==> src/rtl/im_program_loader_if.sv <==
// -----------------------------------------------------------------------------
// im_program_loader_if
// Purpose: groups the byte stream, IM write port, processor control and status
//          signals of the program loader.
// Modports:
//   slave  - the loader: consumes the stream/abort/clear/stop, drives the rest
//   master - the feeder side: drives the stream/abort/clear/stop, observes rest
// Signals:
//   in_valid/in_byte/in_ready        byte stream handshake
//   abort_i, err_clr_i                abort of load/run, error clear
//   im_w_en/im_w_addr/im_w_data       instruction memory write port
//   cpu_rst_o, start_o, stop_i        processor reset, start pulse, stop flag
//   busy_o, done_o, err_o             status
//   words_loaded_o                    words written in the current load
// -----------------------------------------------------------------------------
interface im_program_loader_if #(
    parameter int unsigned ADDR_WIDTH = 8,
    parameter int unsigned DATA_WIDTH = 16,
    parameter int unsigned BYTE_WIDTH = 8
);
    logic                  in_valid;
    logic [BYTE_WIDTH-1:0] in_byte;
    logic                  in_ready;
    logic                  abort_i;
    logic                  err_clr_i;
    logic                  im_w_en;
    logic [ADDR_WIDTH-1:0] im_w_addr;
    logic [DATA_WIDTH-1:0] im_w_data;
    logic                  cpu_rst_o;
    logic                  start_o;
    logic                  stop_i;
    logic                  busy_o;
    logic                  done_o;
    logic                  err_o;
    logic [ADDR_WIDTH-1:0] words_loaded_o;

    modport slave (
        input  in_valid, in_byte, abort_i, err_clr_i, stop_i,
        output in_ready, im_w_en, im_w_addr, im_w_data, cpu_rst_o, start_o,
               busy_o, done_o, err_o, words_loaded_o
    );

    modport master (
        output in_valid, in_byte, abort_i, err_clr_i, stop_i,
        input  in_ready, im_w_en, im_w_addr, im_w_data, cpu_rst_o, start_o,
               busy_o, done_o, err_o, words_loaded_o
    );
endinterface

==> src/rtl/im_program_loader.sv <==
// -----------------------------------------------------------------------------
// im_program_loader
// Purpose: receives a program frame [N][hi][lo]...[CHK] over a valid/ready byte
//          stream, writes 16-bit words into IM from address 0, verifies the XOR
//          checksum and then releases and starts the processor, closing the run
//          when the processor raises its stop flag.
// Ports:
//   clk  - rising-edge clock
//   rst  - asynchronous active-low reset
//   bus  - im_program_loader_if.slave (stream, IM write, processor control,
//          status)
// -----------------------------------------------------------------------------
module im_program_loader #(
    parameter int unsigned ADDR_WIDTH = 8,
    parameter int unsigned DATA_WIDTH = 16,
    parameter int unsigned BYTE_WIDTH = 8
) (
    input  logic                clk,
    input  logic                rst,
    im_program_loader_if.slave  bus
);

    typedef enum logic [2:0] {
        S_IDLE,
        S_HI,
        S_LO,
        S_CHK,
        S_START,
        S_RUN,
        S_ERR
    } state_t;

    state_t                r_state;
    logic [BYTE_WIDTH-1:0] r_n;
    logic [ADDR_WIDTH-1:0] r_addr;
    logic [BYTE_WIDTH-1:0] r_csum;
    logic [BYTE_WIDTH-1:0] r_hi;
    logic                  r_im_w_en;
    logic [ADDR_WIDTH-1:0] r_im_w_addr;
    logic [DATA_WIDTH-1:0] r_im_w_data;
    logic                  r_cpu_rst;
    logic                  r_start;
    logic                  r_busy;
    logic                  r_done;
    logic                  r_err;
    logic [ADDR_WIDTH-1:0] r_words;

    logic                  w_hs;
    logic                  w_last;

    // Moore ready: the loader takes bytes only while waiting for frame content
    assign bus.in_ready = (r_state inside {S_IDLE, S_HI, S_LO, S_CHK});
    assign w_hs         = bus.in_valid & bus.in_ready;
    assign w_last       = (BYTE_WIDTH'(r_addr) == (r_n - BYTE_WIDTH'(1)));

    // Loader FSM with registered outputs
    always_ff @(posedge clk or negedge rst) begin
        if (!rst) begin
            r_state     <= S_IDLE;
            r_n         <= '0;
            r_addr      <= '0;
            r_csum      <= '0;
            r_hi        <= '0;
            r_im_w_en   <= 1'b0;
            r_im_w_addr <= '0;
            r_im_w_data <= '0;
            r_cpu_rst   <= 1'b1;
            r_start     <= 1'b0;
            r_busy      <= 1'b0;
            r_done      <= 1'b0;
            r_err       <= 1'b0;
            r_words     <= '0;
        end else begin
            // Pulse outputs default low every cycle
            r_im_w_en <= 1'b0;
            r_start   <= 1'b0;
            r_done    <= 1'b0;

            // Abort wins over everything; also swallows a same-cycle LO write
            if (bus.abort_i && (r_state != S_IDLE)) begin
                r_state   <= S_IDLE;
                r_cpu_rst <= 1'b1;
                r_err     <= 1'b0;
                r_busy    <= 1'b0;
            end else begin
                case (r_state)
                    S_IDLE: begin
                        // A zero-length header is consumed and dropped
                        if (w_hs && (bus.in_byte != '0)) begin
                            r_n     <= bus.in_byte;
                            r_addr  <= '0;
                            r_csum  <= '0;
                            r_words <= '0;
                            r_busy  <= 1'b1;
                            r_state <= S_HI;
                        end
                    end
                    S_HI: begin
                        if (w_hs) begin
                            r_hi    <= bus.in_byte;
                            r_csum  <= r_csum ^ bus.in_byte;
                            r_state <= S_LO;
                        end
                    end
                    S_LO: begin
                        if (w_hs) begin
                            r_csum      <= r_csum ^ bus.in_byte;
                            r_im_w_en   <= 1'b1;
                            r_im_w_addr <= r_addr;
                            r_im_w_data <= DATA_WIDTH'({r_hi, bus.in_byte});
                            r_words     <= ADDR_WIDTH'(r_addr + ADDR_WIDTH'(1));
                            if (w_last) begin
                                r_state <= S_CHK;
                            end else begin
                                r_addr  <= ADDR_WIDTH'(r_addr + ADDR_WIDTH'(1));
                                r_state <= S_HI;
                            end
                        end
                    end
                    S_CHK: begin
                        if (w_hs) begin
                            if (bus.in_byte == r_csum) begin
                                r_state <= S_START;
                            end else begin
                                r_err   <= 1'b1;
                                r_state <= S_ERR;
                            end
                        end
                    end
                    S_START: begin
                        r_cpu_rst <= 1'b0;
                        r_start   <= 1'b1;
                        r_state   <= S_RUN;
                    end
                    S_RUN: begin
                        // stop_i is only meaningful once the processor runs
                        if (bus.stop_i) begin
                            r_done    <= 1'b1;
                            r_cpu_rst <= 1'b1;
                            r_busy    <= 1'b0;
                            r_state   <= S_IDLE;
                        end
                    end
                    S_ERR: begin
                        r_cpu_rst <= 1'b1;
                        if (bus.err_clr_i) begin
                            r_err   <= 1'b0;
                            r_busy  <= 1'b0;
                            r_state <= S_IDLE;
                        end
                    end
                    default: begin
                        r_cpu_rst <= 1'b1;
                        r_busy    <= 1'b0;
                        r_state   <= S_IDLE;
                    end
                endcase
            end
        end
    end

    assign bus.im_w_en        = r_im_w_en;
    assign bus.im_w_addr      = r_im_w_addr;
    assign bus.im_w_data      = r_im_w_data;
    assign bus.cpu_rst_o      = r_cpu_rst;
    assign bus.start_o        = r_start;
    assign bus.busy_o         = r_busy;
    assign bus.done_o         = r_done;
    assign bus.err_o          = r_err;
    assign bus.words_loaded_o = r_words;

endmodule

==> src/flat_wrapper.sv <==
// flat-port wrapper written by rule: the top's interface ports become plain ports
module im_program_loader_flat 
#(
    parameter int unsigned ADDR_WIDTH = 8,
    parameter int unsigned DATA_WIDTH = 16,
    parameter int unsigned BYTE_WIDTH = 8
)
  (clk, rst, bus_in_valid, bus_in_byte, bus_abort_i, bus_err_clr_i, bus_stop_i, bus_in_ready, bus_im_w_en, bus_im_w_addr, bus_im_w_data, bus_cpu_rst_o, bus_start_o, bus_busy_o, bus_done_o, bus_err_o, bus_words_loaded_o);
  im_program_loader_if #(.ADDR_WIDTH(ADDR_WIDTH), .DATA_WIDTH(DATA_WIDTH), .BYTE_WIDTH(BYTE_WIDTH)) bus_i ();
  input  logic clk;
  input  logic rst;
  input wire logic [$bits(bus_i.in_valid)-1:0] bus_in_valid;
  input wire logic [$bits(bus_i.in_byte)-1:0] bus_in_byte;
  input wire logic [$bits(bus_i.abort_i)-1:0] bus_abort_i;
  input wire logic [$bits(bus_i.err_clr_i)-1:0] bus_err_clr_i;
  input wire logic [$bits(bus_i.stop_i)-1:0] bus_stop_i;
  output wire logic [$bits(bus_i.in_ready)-1:0] bus_in_ready;
  output wire logic [$bits(bus_i.im_w_en)-1:0] bus_im_w_en;
  output wire logic [$bits(bus_i.im_w_addr)-1:0] bus_im_w_addr;
  output wire logic [$bits(bus_i.im_w_data)-1:0] bus_im_w_data;
  output wire logic [$bits(bus_i.cpu_rst_o)-1:0] bus_cpu_rst_o;
  output wire logic [$bits(bus_i.start_o)-1:0] bus_start_o;
  output wire logic [$bits(bus_i.busy_o)-1:0] bus_busy_o;
  output wire logic [$bits(bus_i.done_o)-1:0] bus_done_o;
  output wire logic [$bits(bus_i.err_o)-1:0] bus_err_o;
  output wire logic [$bits(bus_i.words_loaded_o)-1:0] bus_words_loaded_o;
  assign bus_i.in_valid = bus_in_valid;
  assign bus_i.in_byte = bus_in_byte;
  assign bus_i.abort_i = bus_abort_i;
  assign bus_i.err_clr_i = bus_err_clr_i;
  assign bus_i.stop_i = bus_stop_i;
  assign bus_in_ready = bus_i.in_ready;
  assign bus_im_w_en = bus_i.im_w_en;
  assign bus_im_w_addr = bus_i.im_w_addr;
  assign bus_im_w_data = bus_i.im_w_data;
  assign bus_cpu_rst_o = bus_i.cpu_rst_o;
  assign bus_start_o = bus_i.start_o;
  assign bus_busy_o = bus_i.busy_o;
  assign bus_done_o = bus_i.done_o;
  assign bus_err_o = bus_i.err_o;
  assign bus_words_loaded_o = bus_i.words_loaded_o;
  im_program_loader #(.ADDR_WIDTH(ADDR_WIDTH), .DATA_WIDTH(DATA_WIDTH), .BYTE_WIDTH(BYTE_WIDTH)) u_core (.clk(clk), .rst(rst), .bus(bus_i));
endmodule
==> config.mk <==
export PLATFORM = ihp-sg13g2
export DESIGN_NAME = im_program_loader_flat
export DESIGN_NICKNAME = d
export VERILOG_FILES = /design/src/rtl/im_program_loader_if.sv /design/src/rtl/im_program_loader.sv /design/src/flat_wrapper.sv
export SDC_FILE = /design/constraint.sdc
export NUM_CORES = 1
export LEC_CHECK = 0
export ABC_AREA = 1
export BUFFER_PORTS_ARGS = -buffer_cell sg13g2_buf_2
export CAP_MARGIN = 20
export CORE_ASPECT_RATIO = 0.7
export CORE_MARGIN = 25
export CORE_UTILIZATION = 39
export DETAILED_ROUTE_END_ITERATION = 8
export PLACE_DENSITY = 0.6
export SYNTH_ARGS = -nofsm -noshare
export SYNTH_HDL_FRONTEND = slang
export SYNTH_SLANG_ARGS = --single-unit
==> constraint.sdc <==
create_clock -name clk -period 2.29 [get_ports clk]
set_clock_uncertainty 0.05 [all_clocks]
set_input_delay 0.1145 -clock clk [delete_from_list [all_inputs] [get_ports clk]]
set_output_delay 0.1145 -clock clk [all_outputs]
set_load 0.01 [all_outputs]
==> key figures, run 1 <==
Status
  – Status: finished with violations
  – Failing checks: max-fanout violations

Synthesis
  – Warnings, synthesis: 1
  – Top cell type's share of synthesized area: 0.565
  – Most frequent cell after synthesis: dfrbpq_1
  – Mean Syn Cell Area: 16.9 um^2
  – Cell area after synthesis: 0.00632 mm^2
  – Commonest cells in the netlist: 73 x dfrbpq_1, 71 x nand2_1, 37 x inv_1
  – Register area share after synthesis: 0.565
  – Flops & latches, synth: 73
  – Cell count after synthesis: 375
  – Post-synth net total: 389
  – Synth top area cells: dfrbpq_1 57%, nand2_1 8.1%, mux2_1 5.2%
  – Cell variety after synth: 31
  – Largest area contributor in the netlist: dfrbpq_1
  – Ys flop type: dfrbpq_1

Layout
  – Area occupied by multi-input gates: 0.00240 mm^2
  – Fill cells: 888
  – Final instance area: 0.00771 mm^2
  – Final net count: 480
  – Fin util: 0.498
  – FF+latch area: 0.00358 mm^2
  – Share of cells above drive strength 1: 0.174
  – # diodes: 0
  – Area grow syn2layout: 21.9%
  – Post-route insts no fill: 471

Critical path
  – Data required time at the worst endpoint: 2.40 ns
  – CP Capture Type: flip-flop
  – CP Max Fanout: 8
  – FF-to-FF End: u_core.r_csum[1]$_DFFE_PN0P_
  – Crit start category: flip-flop
  – Crit Path Class: reg2reg
  – Worst r2r src: u_core.r_state[2]$_DFFE_PN0P_
  – FF-to-FF setup slack: 0.58 ns
  – Worst-case reg-to-reg path depth: 10
  – WP data arrival: 1.82 ns

Route
  – Metal4 routed WL: 101 um
  – Detailed router's first-iteration violation count: 119
  – WL Metal2: 5820 um
  – Total iterations of the first detailed-routing run: 5
  – Final ANT Viol Nets: 0
  – Vias/cell: 5.88
  – Routed WL: 12000 um
  – DRC: 0
  – Routed wl Metal3: 6060 um
  – Routed length per placed instance: 25.5 um
  – Vias: 2769

Clock network
  – Skew-Pair Late Insertion Delay: 0.30 ns
  – Sink Count: 73
  – Setup bufs post-CTS: 0
  – CTS resizes: 0
  – CTS buffer count: 17
  – H-tree lvl count: 4
  – Hold-fix buffers, CTS: 2
  – CTS Buffer Depth: 2
  – Clock-pin slew on the worst setup and hold paths: 0.03 ns
  – Root Buffer: buf_8
  – CTS tree: done

STA
  – Max-fanout violation count: 1
  – Fmax: 0.585 GHz
  – Final setup fails: 0
  – Pins Over Slew Limit: 0
  – RSZ-0062 raised after global routing: no
  – Min cycle time layout: 1.71 ns
  – Worst Tran Pin Value: 0.380 ns
  – Max_slew headroom: 0.849
  – Ratio of final minimum period to clock period: 0.746
  – Sum Neg Setup Slack: 0 ns
  – Hold WS: 0.0247 ns
  – Fin. Hold Viols: 0

Global routing
  – Initial antenna violation count: 0
  – Number of global-route vias before repair: 3009
  – GRT Residual Overflow: 0
  – Largest net degree at the start of global routing: 17
  – Global-route wire length before repair: 19300 um
  – GRT Util Overall: 0.0537

Placement
  – Post-DP Area: 0.00689 mm^2
  – RD Place Congestion: 0.508
  – HPWL Detailed: 9340 um
  – Port-buffer cells: 52
  – Cells after DPL: 445

Floorplan
  – Taps Inserted: 0
  – Die ar.: 0.0317 mm^2
  – Core ar.: 0.0155 mm^2
  – Die width: 202 um
  – Starting density of the core: 0.409
  – Die Height: 157 um
  – Row cnt: 27
  – I/O pins: 53

Min path
  – Hold Path Stages: 3
  – Hold Path Origin: bus_in_byte[6]
  – Hold EP: u_core.bus.im_w_data[6]$_DFFE_PN0P_
  – Worst hold path class: in2reg

Power and ir drop
  – PD cells: 673 mW/mm^2
  – Pleak: 534 nW
  – Peak supply drop: 0.00464 V

Run
  – Max_cap viols: 0
==> area by class of cell <==
| type | instances | share of cell area |
|---|---|---|
| Clock buffer | 17 | 0.0972 |
| Inverter | 39 | 0.0294 |
| Multi-Input combinational cell | 252 | 0.311 |
| Timing Repair Buffer | 83 | 0.0930 |
| Sequential cell | 73 | 0.464 |
| Clock inverter | 7 | 0.00494 |
==> worst max path at each step <==
stage,start,cells past startpoint,to
finish,u_core.r_state[2]$_DFFE_PN0P_,10,u_core.r_csum[1]$_DFFE_PN0P_
detailed placement,u_core.r_state[2]$_DFFE_PN0P_,10,u_core.r_csum[7]$_DFFE_PN0P_
global route,u_core.r_state[2]$_DFFE_PN0P_,10,u_core.r_csum[1]$_DFFE_PN0P_
CTS,u_core.r_state[2]$_DFFE_PN0P_,10,u_core.r_csum[1]$_DFFE_PN0P_
floorplan,u_core.r_state[1]$_DFFE_PN0P_,7,u_core.bus.im_w_addr[1]$_DFFE_PN0P_
global placement,u_core.r_state[2]$_DFFE_PN0P_,10,u_core.r_csum[1]$_DFFE_PN0P_
==> power breakdown <==
part           switching (mW)  total [mW]  internal, mW
clock network           0.435        1.49          1.05
logic                   0.660        1.18         0.516
registers               0.183        2.52          2.34
==> through the flow <==
step / total power [mW] / worst slack [ns]
after global routing: 5.46 / 0.475
after CTS: 5.23 / 0.622
final: 5.19 / 0.582
after detailed placement: 3.72 / 0.609
after global placement: 3.69 / 0.705
after floorplan: 3.30 / 1.06
==> registers in the layout, summed over array words and instances (netlist names) <==
| register | count |
|---|---|
| u_core.bus.im_w_data | 16 |
| u_core.bus.im_w_addr | 8 |
| u_core.bus.words_loaded_o | 8 |
| u_core.r_addr | 8 |
| u_core.r_csum | 8 |
| u_core.r_hi | 8 |
| u_core.r_n | 8 |
| u_core.r_state | 3 |
| u_core.bus.busy_o | 1 |
| u_core.bus.cpu_rst_o | 1 |
| u_core.bus.done_o | 1 |
| u_core.bus.err_o | 1 |
| u_core.bus.im_w_en | 1 |
| u_core.bus.start_o | 1 |
==> kinds of logic (layout without fill, tap and decap cells) <==
logic type	count (synthesis)	after routing	synth area share
AO/OA/AOI/OAI	53	53	0.0769
AND/OR/NAND/NOR	167	167	0.219
buffers and inverters	50	146	0.0551
XOR/XNOR	14	14	0.0321
flip-flops	73	73	0.565
multiplexers	18	18	0.0516
==> per-layer routing <==
| metal | share of wire | vias to the layer above | track usage |
|---|---|---|---|
| Metal5 | 0.00092 | - | 0 |
| Metal4 | 0.0084 | 4 | 0.000425 |
| Metal3 | 0.51 | 25 | 0.0976 |
| Metal2 | 0.49 | 1272 | 0.119 |
| Metal1 | - | 1468 | - |
==> cells in the final DEF (no fill, tap or decap) <==
cell type / n
nor3_2: 3
nand2_1: 71
o21ai_1: 33
mux2_1: 18
nand2_2: 2
buf_2: 53
nand3_1: 23
xnor2_1: 4
nand3b_1: 2
a21oi_1: 18
nand2b_1: 3
nor2_1: 34
inv_1: 44
a21o_1: 1
and3_1: 1
dlygate4sd3_1: 2
inv_2: 1
nand2b_2: 1
inv_8: 1
and2_1: 3
nor3_1: 13
buf_16: 16
nand4_1: 1
nor2b_2: 1
buf_1: 28
nor2b_1: 2
a22oi_1: 1
xor2_1: 10
nor4_1: 4
buf_8: 1
dfrbpq_1: 73
nor2_2: 3
==> critical path, stage by stage, from the launching register on <==
cell and delay (ns):
dfrbpq_1 0.23, buf_1 0.19, nor2_1 0.11, a21oi_1 0.20, nor2_1 0.08, a21oi_1 0.09, and2_1 0.12, buf_1 0.15
buf_1 0.19, nand3_1 0.10, o21ai_1 0.05
Power figures use the tool's default switching activity.
==> inputs of run 2 (changes only) <==
- PLACE_DENSITY: 0.6 -> 0.62
- clock period: 2.29 -> 1.5 ns (I/O delays scaled with it)
==> run 2 against run 1 <==
Effect of this change:
- register-to-register slack got worse by 0.47 ns
- critical path depth did not move
- clock power rose by 52%
- worst setup slack got worse by 0.47 ns
- sequential share of layout area fell by 2.0 points
- sequential power rose by 52%
- wire length rose by 0.86%
- power rose by 55%
- die area did not move
- first-iteration DRC count fell by 3.4%
- global-route usage fell by 0.076 points
- the flow still finishes with violations (max-fanout violations)
- fmax rose by 23%
==> key figures, run 2 (synthesized netlist as in run 1, its figures left out) <==
Critical path
  – CP Capture Type: flip-flop
  – Worst path most repeated cell: buf_2
  – Data required time at the worst endpoint: 1.62 ns (-0.78 ns)
  – Worst-case reg-to-reg path depth: 10 (unchanged)
  – WP data arrival: 1.51 ns (-0.31 ns)
  – Crit-path leading delay family: buffers and inverters
  – Crit Path Class: reg2reg
  – CP Max Fanout: 7 (-1)
  – CP max-delay cell: dfrbpq_1
  – CP Cell Sequence: inv_1 -> nor3_2 -> buf_1 -> inv_2 -> nor3_1 -> buf_2 -> buf_2 -> buf_2 -> nor2_1 -> a21oi_1
  – Crit start category: flip-flop
  – FF-to-FF setup slack: 0.11 ns (-0.47 ns)
  – Worst r2r src: u_core.r_state[1]$_DFFE_PN0P_
  – FF-to-FF End: u_core.bus.im_w_data[6]$_DFFE_PN0P_
  – CP Buf/Inv Count: 6 (+3)
  – Largest stage delay on the critical path: 0.20 ns (-0.03 ns)

Clock network
  – Clock-pin slew on the worst setup and hold paths: 0.03 ns (about the same)
  – Root Buffer: buf_8
  – CTS buffer count: 17 (unchanged)
  – Sink Count: 73 (unchanged)
  – CTS tree: done
  – Skew-Pair Late Insertion Delay: 0.30 ns (about the same)
  – H-tree lvl count: 4 (unchanged)
  – CTS Buffer Depth: 2 (unchanged)

Layout
  – Area grow syn2layout: 27.4%
  – Fin util: 0.521 (+0.0227)
  – Commonest non-fill, non-tap cell in the layout: dfrbpq_1
  – # diodes: 0 (unchanged)
  – FF+latch area: 0.00358 mm^2 (unchanged)
  – Max reg flops: 16 (unchanged)
  – Final net count: 506 (+5.4%)
  – Most frequent cells in the layout: 73 x dfrbpq_1, 70 x nand2_1, 60 x buf_2
  – Fill cells: 892 (+0.45%)
  – Area occupied by multi-input gates: 0.00241 mm^2 (+0.53%)
  – Final instance area: 0.00806 mm^2 (+4.6%)
  – Share of cells above drive strength 1: 0.193 (+0.0191)

Min path
  – Worst hold path class: in2reg
  – Hold EP: u_core.bus.busy_o$_DFFE_PN0P_
  – Hold Path Origin: bus_err_clr_i
  – Hold Path Stages: 6 (+3)

Route
  – Vias/cell: 5.72 (-2.7%)
  – Total iterations of the first detailed-routing run: 4 (-1)
  – Routed WL: 12100 um (+0.86%)
  – Final ANT Viol Nets: 0 (unchanged)
  – Routed wl Metal3: 6090 um (+0.61%)
  – Routed length per placed instance: 24.3 um (-4.4%)
  – DRC: 0 (unchanged)
  – Metal4 routed WL: 103 um (+2.0%)
  – Vias: 2844 (+2.7%)
  – Detailed router's first-iteration violation count: 115 (-3.4%)
  – WL Metal2: 5900 um (+1.3%)

STA
  – Max_slew headroom: 0.906 (+0.0577)
  – Max-fanout violation count: 1 (unchanged)
  – PnR worst setup slack: 0.114 ns (-0.468 ns)
  – Worst Tran Pin Value: 0.235 ns (-0.145 ns)
  – Fin. Hold Viols: 0 (unchanged)
  – Fmax: 0.721 GHz (+23%)
  – Pins Over Slew Limit: 0 (unchanged)
  – Ratio of final minimum period to clock period: 0.924 (+0.178)
  – Final setup fails: 0 (unchanged)
  – Min cycle time layout: 1.39 ns (-0.322 ns)

Power and ir drop
  – Switch share: 0.245 (-0.00156)
  – Clock share of power: 0.283 (-0.004)
  – PD cells: 998 mW/mm^2 (+48%)
  – Pleak: 516 nW (-3.5%)
  – Overall Power: 8.04 mW (+55%)
  – Peak supply drop: 0.0282 V (+510%)
  – Combinational share of power: 0.240 (+0.013)
  – Flop pwr share: 0.477 (-0.009)
  – Internal Power: 6.07 mW (+55%)
  – Psw: 1.97 mW (+54%)

Placement
  – Post-DP Area: 0.00700 mm^2 (+1.6%)
  – Port-buffer cells: 52 (unchanged)
  – HPWL Detailed: 9410 um (+0.74%)
  – RD Place Congestion: 0.502 (-1.1%)
  – Dpl ws: 0.0638 ns (-0.545 ns)

Status
  – Failing checks: max-fanout violations
  – Status: finished with violations

Floorplan
  – Die Height: 157 um (unchanged)
  – Die width: 202 um (unchanged)
  – Die ar.: 0.0317 mm^2 (unchanged)
  – Starting density of the core: 0.409 (unchanged)
  – Row cnt: 27 (unchanged)
  – I/O pins: 53 (unchanged)
  – Core ar.: 0.0155 mm^2 (unchanged)
  – Taps Inserted: 0 (unchanged)

Global routing
  – Initial antenna violation count: 0 (unchanged)
  – GRT Residual Overflow: 0 (unchanged)
  – Metal4 usage: 0 (-0.000425)
  – GR Util Metal3: 0.0970 (-0.000535)
  – Largest net degree at the start of global routing: 17 (unchanged)
  – Number of global-route vias before repair: 3059 (+1.7%)
  – GR Layer Usage Metal2: 0.117 (-0.00241)
  – GRT Util Overall: 0.0530 (-0.000765)
  – Most heavily used metal layer in global routing: Metal2
  – Global-route wire length before repair: 19100 um (-1.1%)

Run
  – Max_cap viols: 0 (unchanged)
## run 2: changes by cell type in the layout (fill, tap and decap cells not counted), sizes merged
| cell | previous run | this run |
|---|---|---|
| dlygate4sd3 | 2 | 11 |
| buf | 98 | 115 |
## run 2: worst max path at each step
stage | start | end | slack [ns] | cells after the start
floorplan | u_core.r_state[1]$_DFFE_PN0P_ | u_core.bus.im_w_addr[1]$_DFFE_PN0P_ | 0.27 | 7
global placement | u_core.r_state[1]$_DFFE_PN0P_ | u_core.bus.im_w_data[6]$_DFFE_PN0P_ | 0.11 | 9
detailed placement | u_core.r_n[1]$_DFFE_PN0P_ | u_core.r_state[1]$_DFFE_PN0P_ | 0.06 | 11
CTS | u_core.r_n[1]$_DFFE_PN0P_ | u_core.r_addr[0]$_DFFE_PN0P_ | 0.05 | 10
global route | u_core.r_state[1]$_DFFE_PN0P_ | u_core.r_addr[0]$_DFFE_PN0P_ | -0.0008 | 12
finish | u_core.r_state[1]$_DFFE_PN0P_ | u_core.bus.im_w_data[6]$_DFFE_PN0P_ | 0.11 | 10
## run 2: through the flow
stage | hold slack, ns | setup TNS (ns) | std cells
after floorplan | 0.0886 | 0 | 375
after global placement | 0.192 | 0 | 453
after detailed placement | 0.190 | 0 | 453
after CTS | 0.0819 | 0 | 488
after global routing | 0.101 | -0.000751 | 497
final | 0.0931 | 0 | 497
## run 2: power groups by stage
stage	logic, mW	registers (mW)	clock network [mW]
2_1_floorplan	1.17	3.87	0
3_3_place_gp	1.83	3.85	0
3_5_place_dp	1.86	3.87	0
4_1_cts	1.90	3.85	2.31
5_1_grt	2.17	3.90	2.40
6_report	1.93	3.84	2.27
## run 2: timing repair
action	4_1_cts	5_1_grt
endpoints found under the setup margin	0	20
gates resized for setup	0	6
endpoints found under the hold margin	23	0
hold buffers	11	0
setup buffers	0	9
## run 2: worst register-to-register path: stages (launching register included)
cell      delay (ns)
dfrbpq_1        0.20
inv_1           0.07
nor3_2          0.17
buf_1           0.12
inv_2           0.03
nor3_1          0.10
buf_2           0.15
buf_2           0.14
buf_2           0.12
nor2_1          0.05
a21oi_1         0.06
## run 2: layout make-up
class	count	area share
flip-flops and latches	73	0.444
inverters	39	0.0281
multi-input cells	252	0.299
clock buffers	17	0.0930
clock inverters	7	0.00473
repair buffers	109	0.131
## run 2: per-layer routing
layer | vias up | share of wire
Metal4 | 0 | 0.0085
Metal5 | - | 0
Metal3 | 26 | 0.50
Metal1 | 1525 | -
Metal2 | 1293 | 0.49
==> inputs of run 3 (changes only) <==
- PLACE_DENSITY: 0.62 -> 0.6
- TNS_END_PERCENT: default -> 20
- clock period: 1.5 -> 1.4 ns (I/O delays scaled with it)
==> run 3 against run 2 <==
Effect of this change:
- the flow still finishes with violations (max-fanout violations)
- largest cell class unchanged
- die area unchanged
- sequential cell count stayed put
- sequential share of layout area down 0.25 points
- critical path depth increased by 1
- design area is 0.61% higher
==> key figures, run 3 (synthesized netlist as in run 1, its figures left out) <==
Critical path
  – CP max-delay cell: dfrbpq_1
  – Worst r2r src: u_core.r_state[2]$_DFFE_PN0P_
  – CP Max Fanout: 8 (+1)
  – Worst-case reg-to-reg path depth: 11 (+1)
  – CP Cell Sequence: nor2_1 -> inv_1 -> a21oi_1 -> nor2_1 -> nor2_1 -> nand2_2 -> buf_8 -> inv_8 -> buf_1 -> nand3_1 -> nand2_1
  – CP Capture Type: flip-flop
  – FF-to-FF setup slack: 0.07 ns (-0.05 ns)
  – Crit Path Class: reg2reg
  – FF-to-FF End: u_core.r_addr[2]$_DFFE_PN0P_
  – Crit start category: flip-flop
  – WP data arrival: 1.45 ns (-0.06 ns)
  – Worst path most repeated cell: nor2_1
  – Largest stage delay on the critical path: 0.22 ns (+0.02 ns)
  – Data required time at the worst endpoint: 1.52 ns (-0.10 ns)

Global routing
  – GRT Util Overall: 0.0527 (-0.000214)
  – Initial antenna violation count: 0 (unchanged)
  – Global-route wire length before repair: 19000 um (-0.57%)
  – Number of global-route vias before repair: 3035 (-0.78%)
  – Largest net degree at the start of global routing: 17 (unchanged)
  – GRT Residual Overflow: 0 (unchanged)

STA
  – Max_slew headroom: 0.909 (+0.00234)
  – Min cycle time layout: 1.33 ns (-0.0535 ns)
  – Max-fanout violation count: 1 (unchanged)
  – Worst Tran Pin Value: 0.229 ns (-0.00587 ns)
  – Final setup fails: 0 (unchanged)
  – RSZ-0062 raised after global routing: yes
  – Fin. Hold Viols: 0 (unchanged)
  – Fmax: 0.750 GHz (+4.0%)
  – Hold WS: 0.0745 ns (-0.0186 ns)
  – Ratio of final minimum period to clock period: 0.952 (+0.0278)
  – Pins Over Slew Limit: 0 (unchanged)

Floorplan
  – Die Height: 157 um (unchanged)
  – I/O pins: 53 (unchanged)
  – Die width: 202 um (unchanged)
  – Starting density of the core: 0.409 (unchanged)
  – Taps Inserted: 0 (unchanged)
  – Row cnt: 27 (unchanged)
  – Core ar.: 0.0155 mm^2 (unchanged)
  – Die ar.: 0.0317 mm^2 (unchanged)

Placement
  – Port-buffer cells: 52 (unchanged)
  – Cells after DPL: 460 (+1.5%)
  – HPWL Detailed: 9120 um (-3.1%)
  – Post-DP Area: 0.00702 mm^2 (+0.31%)
  – RD Place Congestion: 0.500 (-0.56%)

Min path
  – Hold Path Origin: bus_err_clr_i
  – Worst hold path class: in2reg
  – Hold EP: u_core.bus.busy_o$_DFFE_PN0P_
  – Hold Path Stages: 6 (unchanged)

Layout
  – Area grow syn2layout: 28.2%
  – Fill cells: 879 (-1.5%)
  – Fin util: 0.524 (+0.00316)
  – Most frequent cells in the layout: 72 x dfrbpq_1, 69 x nand2_1, 58 x buf_2
  – FF+latch area: 0.00358 mm^2 (about the same)
  – # diodes: 0 (unchanged)
  – Commonest non-fill, non-tap cell in the layout: dfrbpq_1
  – Final instance area: 0.00811 mm^2 (+0.61%)
  – Area occupied by multi-input gates: 0.00245 mm^2 (+1.7%)
  – Max reg flops: 16 (unchanged)
  – Post-route insts no fill: 500 (+0.60%)
  – Share of cells above drive strength 1: 0.202 (+0.00884)
  – Final net count: 509 (+0.59%)

Power and ir drop
  – Peak supply drop: 0.0120 V (-58%)
  – Flop pwr share: 0.476 (about the same)
  – Internal Power: 6.50 mW (+7.1%)
  – PD cells: 1060 mW/mm^2 (+6.3%)
  – Clock share of power: 0.283 (about the same)
  – Switch share: 0.244 (-0.00113)
  – Pleak: 513 nW (-0.61%)
  – Combinational share of power: 0.241 (about the same)
  – Psw: 2.10 mW (+6.5%)

Route
  – Routed WL: 12000 um (-0.68%)
  – Vias/cell: 5.72 (-0.11%)
  – Total iterations of the first detailed-routing run: 4 (unchanged)
  – Routed length per placed instance: 24.0 um (-1.3%)
  – Vias: 2858 (+0.49%)
  – Final ANT Viol Nets: 0 (unchanged)
  – DRC: 0 (unchanged)
  – Detailed router's first-iteration violation count: 122 (+6.1%)

Clock network
  – Clock-pin slew on the worst setup and hold paths: 0.03 ns (about the same)
  – H-tree lvl count: 4 (unchanged)
  – CTS buffer count: 17 (unchanged)
  – CTS tree: done
  – Root Buffer: buf_8
  – CTS Buffer Depth: 2 (unchanged)
  – Sink Count: 73 (unchanged)
  – Skew-Pair Late Insertion Delay: 0.29 ns (about the same)

Run
  – Max_cap viols: 0 (unchanged)

Status
  – Failing checks: max-fanout violations
  – Status: finished with violations
[run 3: cell count changes in the layout (fill, tap and decap cells not counted), sizes merged]
cell | previous run | this run
buf | 115 | 118
[run 3: worst max-delay path by stage]
stage	from	cells past startpoint	to
6_report	u_core.r_state[2]$_DFFE_PN0P_	11	u_core.r_addr[2]$_DFFE_PN0P_
5_1_grt	u_core.r_state[2]$_DFFE_PN0P_	11	u_core.r_addr[2]$_DFFE_PN0P_
4_1_cts	u_core.r_addr[1]$_DFFE_PN0P_	8	u_core.r_addr[7]$_DFFE_PN0P_
3_5_place_dp	u_core.r_n[2]$_DFFE_PN0P_	10	u_core.r_addr[7]$_DFFE_PN0P_
3_3_place_gp	u_core.r_addr[1]$_DFFE_PN0P_	8	u_core.r_addr[7]$_DFFE_PN0P_
2_1_floorplan	u_core.r_state[1]$_DFFE_PN0P_	7	u_core.bus.im_w_addr[1]$_DFFE_PN0P_
[run 3: layout make-up]
type                    count  area share
clock buffers              17      0.0924
inverters                  39      0.0280
repair buffers            112       0.131
flip-flops and latches     73       0.441
multi-input cells         252       0.303
clock inverters             7     0.00470
[run 3: through the flow]
step / worst slack [ns] / total power [mW] / setup TNS [ns]
after CTS: 0.0140 / 8.63 / 0
after global routing: -0.0418 / 9.08 / -0.165
after detailed placement: -0.0133 / 6.13 / -0.0449
final: 0.0671 / 8.60 / 0
after floorplan: 0.167 / 5.40 / 0
after global placement: 0.0270 / 6.10 / 0
[run 3: routing by layer]
metal   vias up  global-route usage  wire (um)
Metal3       29              0.0990       6120
Metal4        0                   0        159
Metal1     1536                   -          -
Metal5        -                   0          0
Metal2     1293               0.113       5730
[run 3: worst max-delay path: cells and delay by family (launching register included)]
kind                   cells  cell delay [ns]
flip-flops                 1             0.22
buffers and inverters      4             0.33
AND/OR/NAND/NOR            6             0.50
AO/OA/AOI/OAI              1             0.10
[run 3: timing repair]
action,4_1_cts,5_1_grt
setup buffers,1,4
pin swaps,1,3
resized for setup,0,15
endpoints found under the setup margin,5,27
hold buffers,11,0
hold endpoints to repair,28,0
[run 3: power by group through the flow]
stage | Clock (mW) | Combinational, mW | Sequential (mW)
final | 2.44 | 2.07 | 4.10
after global routing | 2.57 | 2.34 | 4.16
after CTS | 2.47 | 2.06 | 4.11
after detailed placement | 0 | 2.00 | 4.13
after global placement | 0 | 1.99 | 4.11
after floorplan | 0 | 1.25 | 4.15
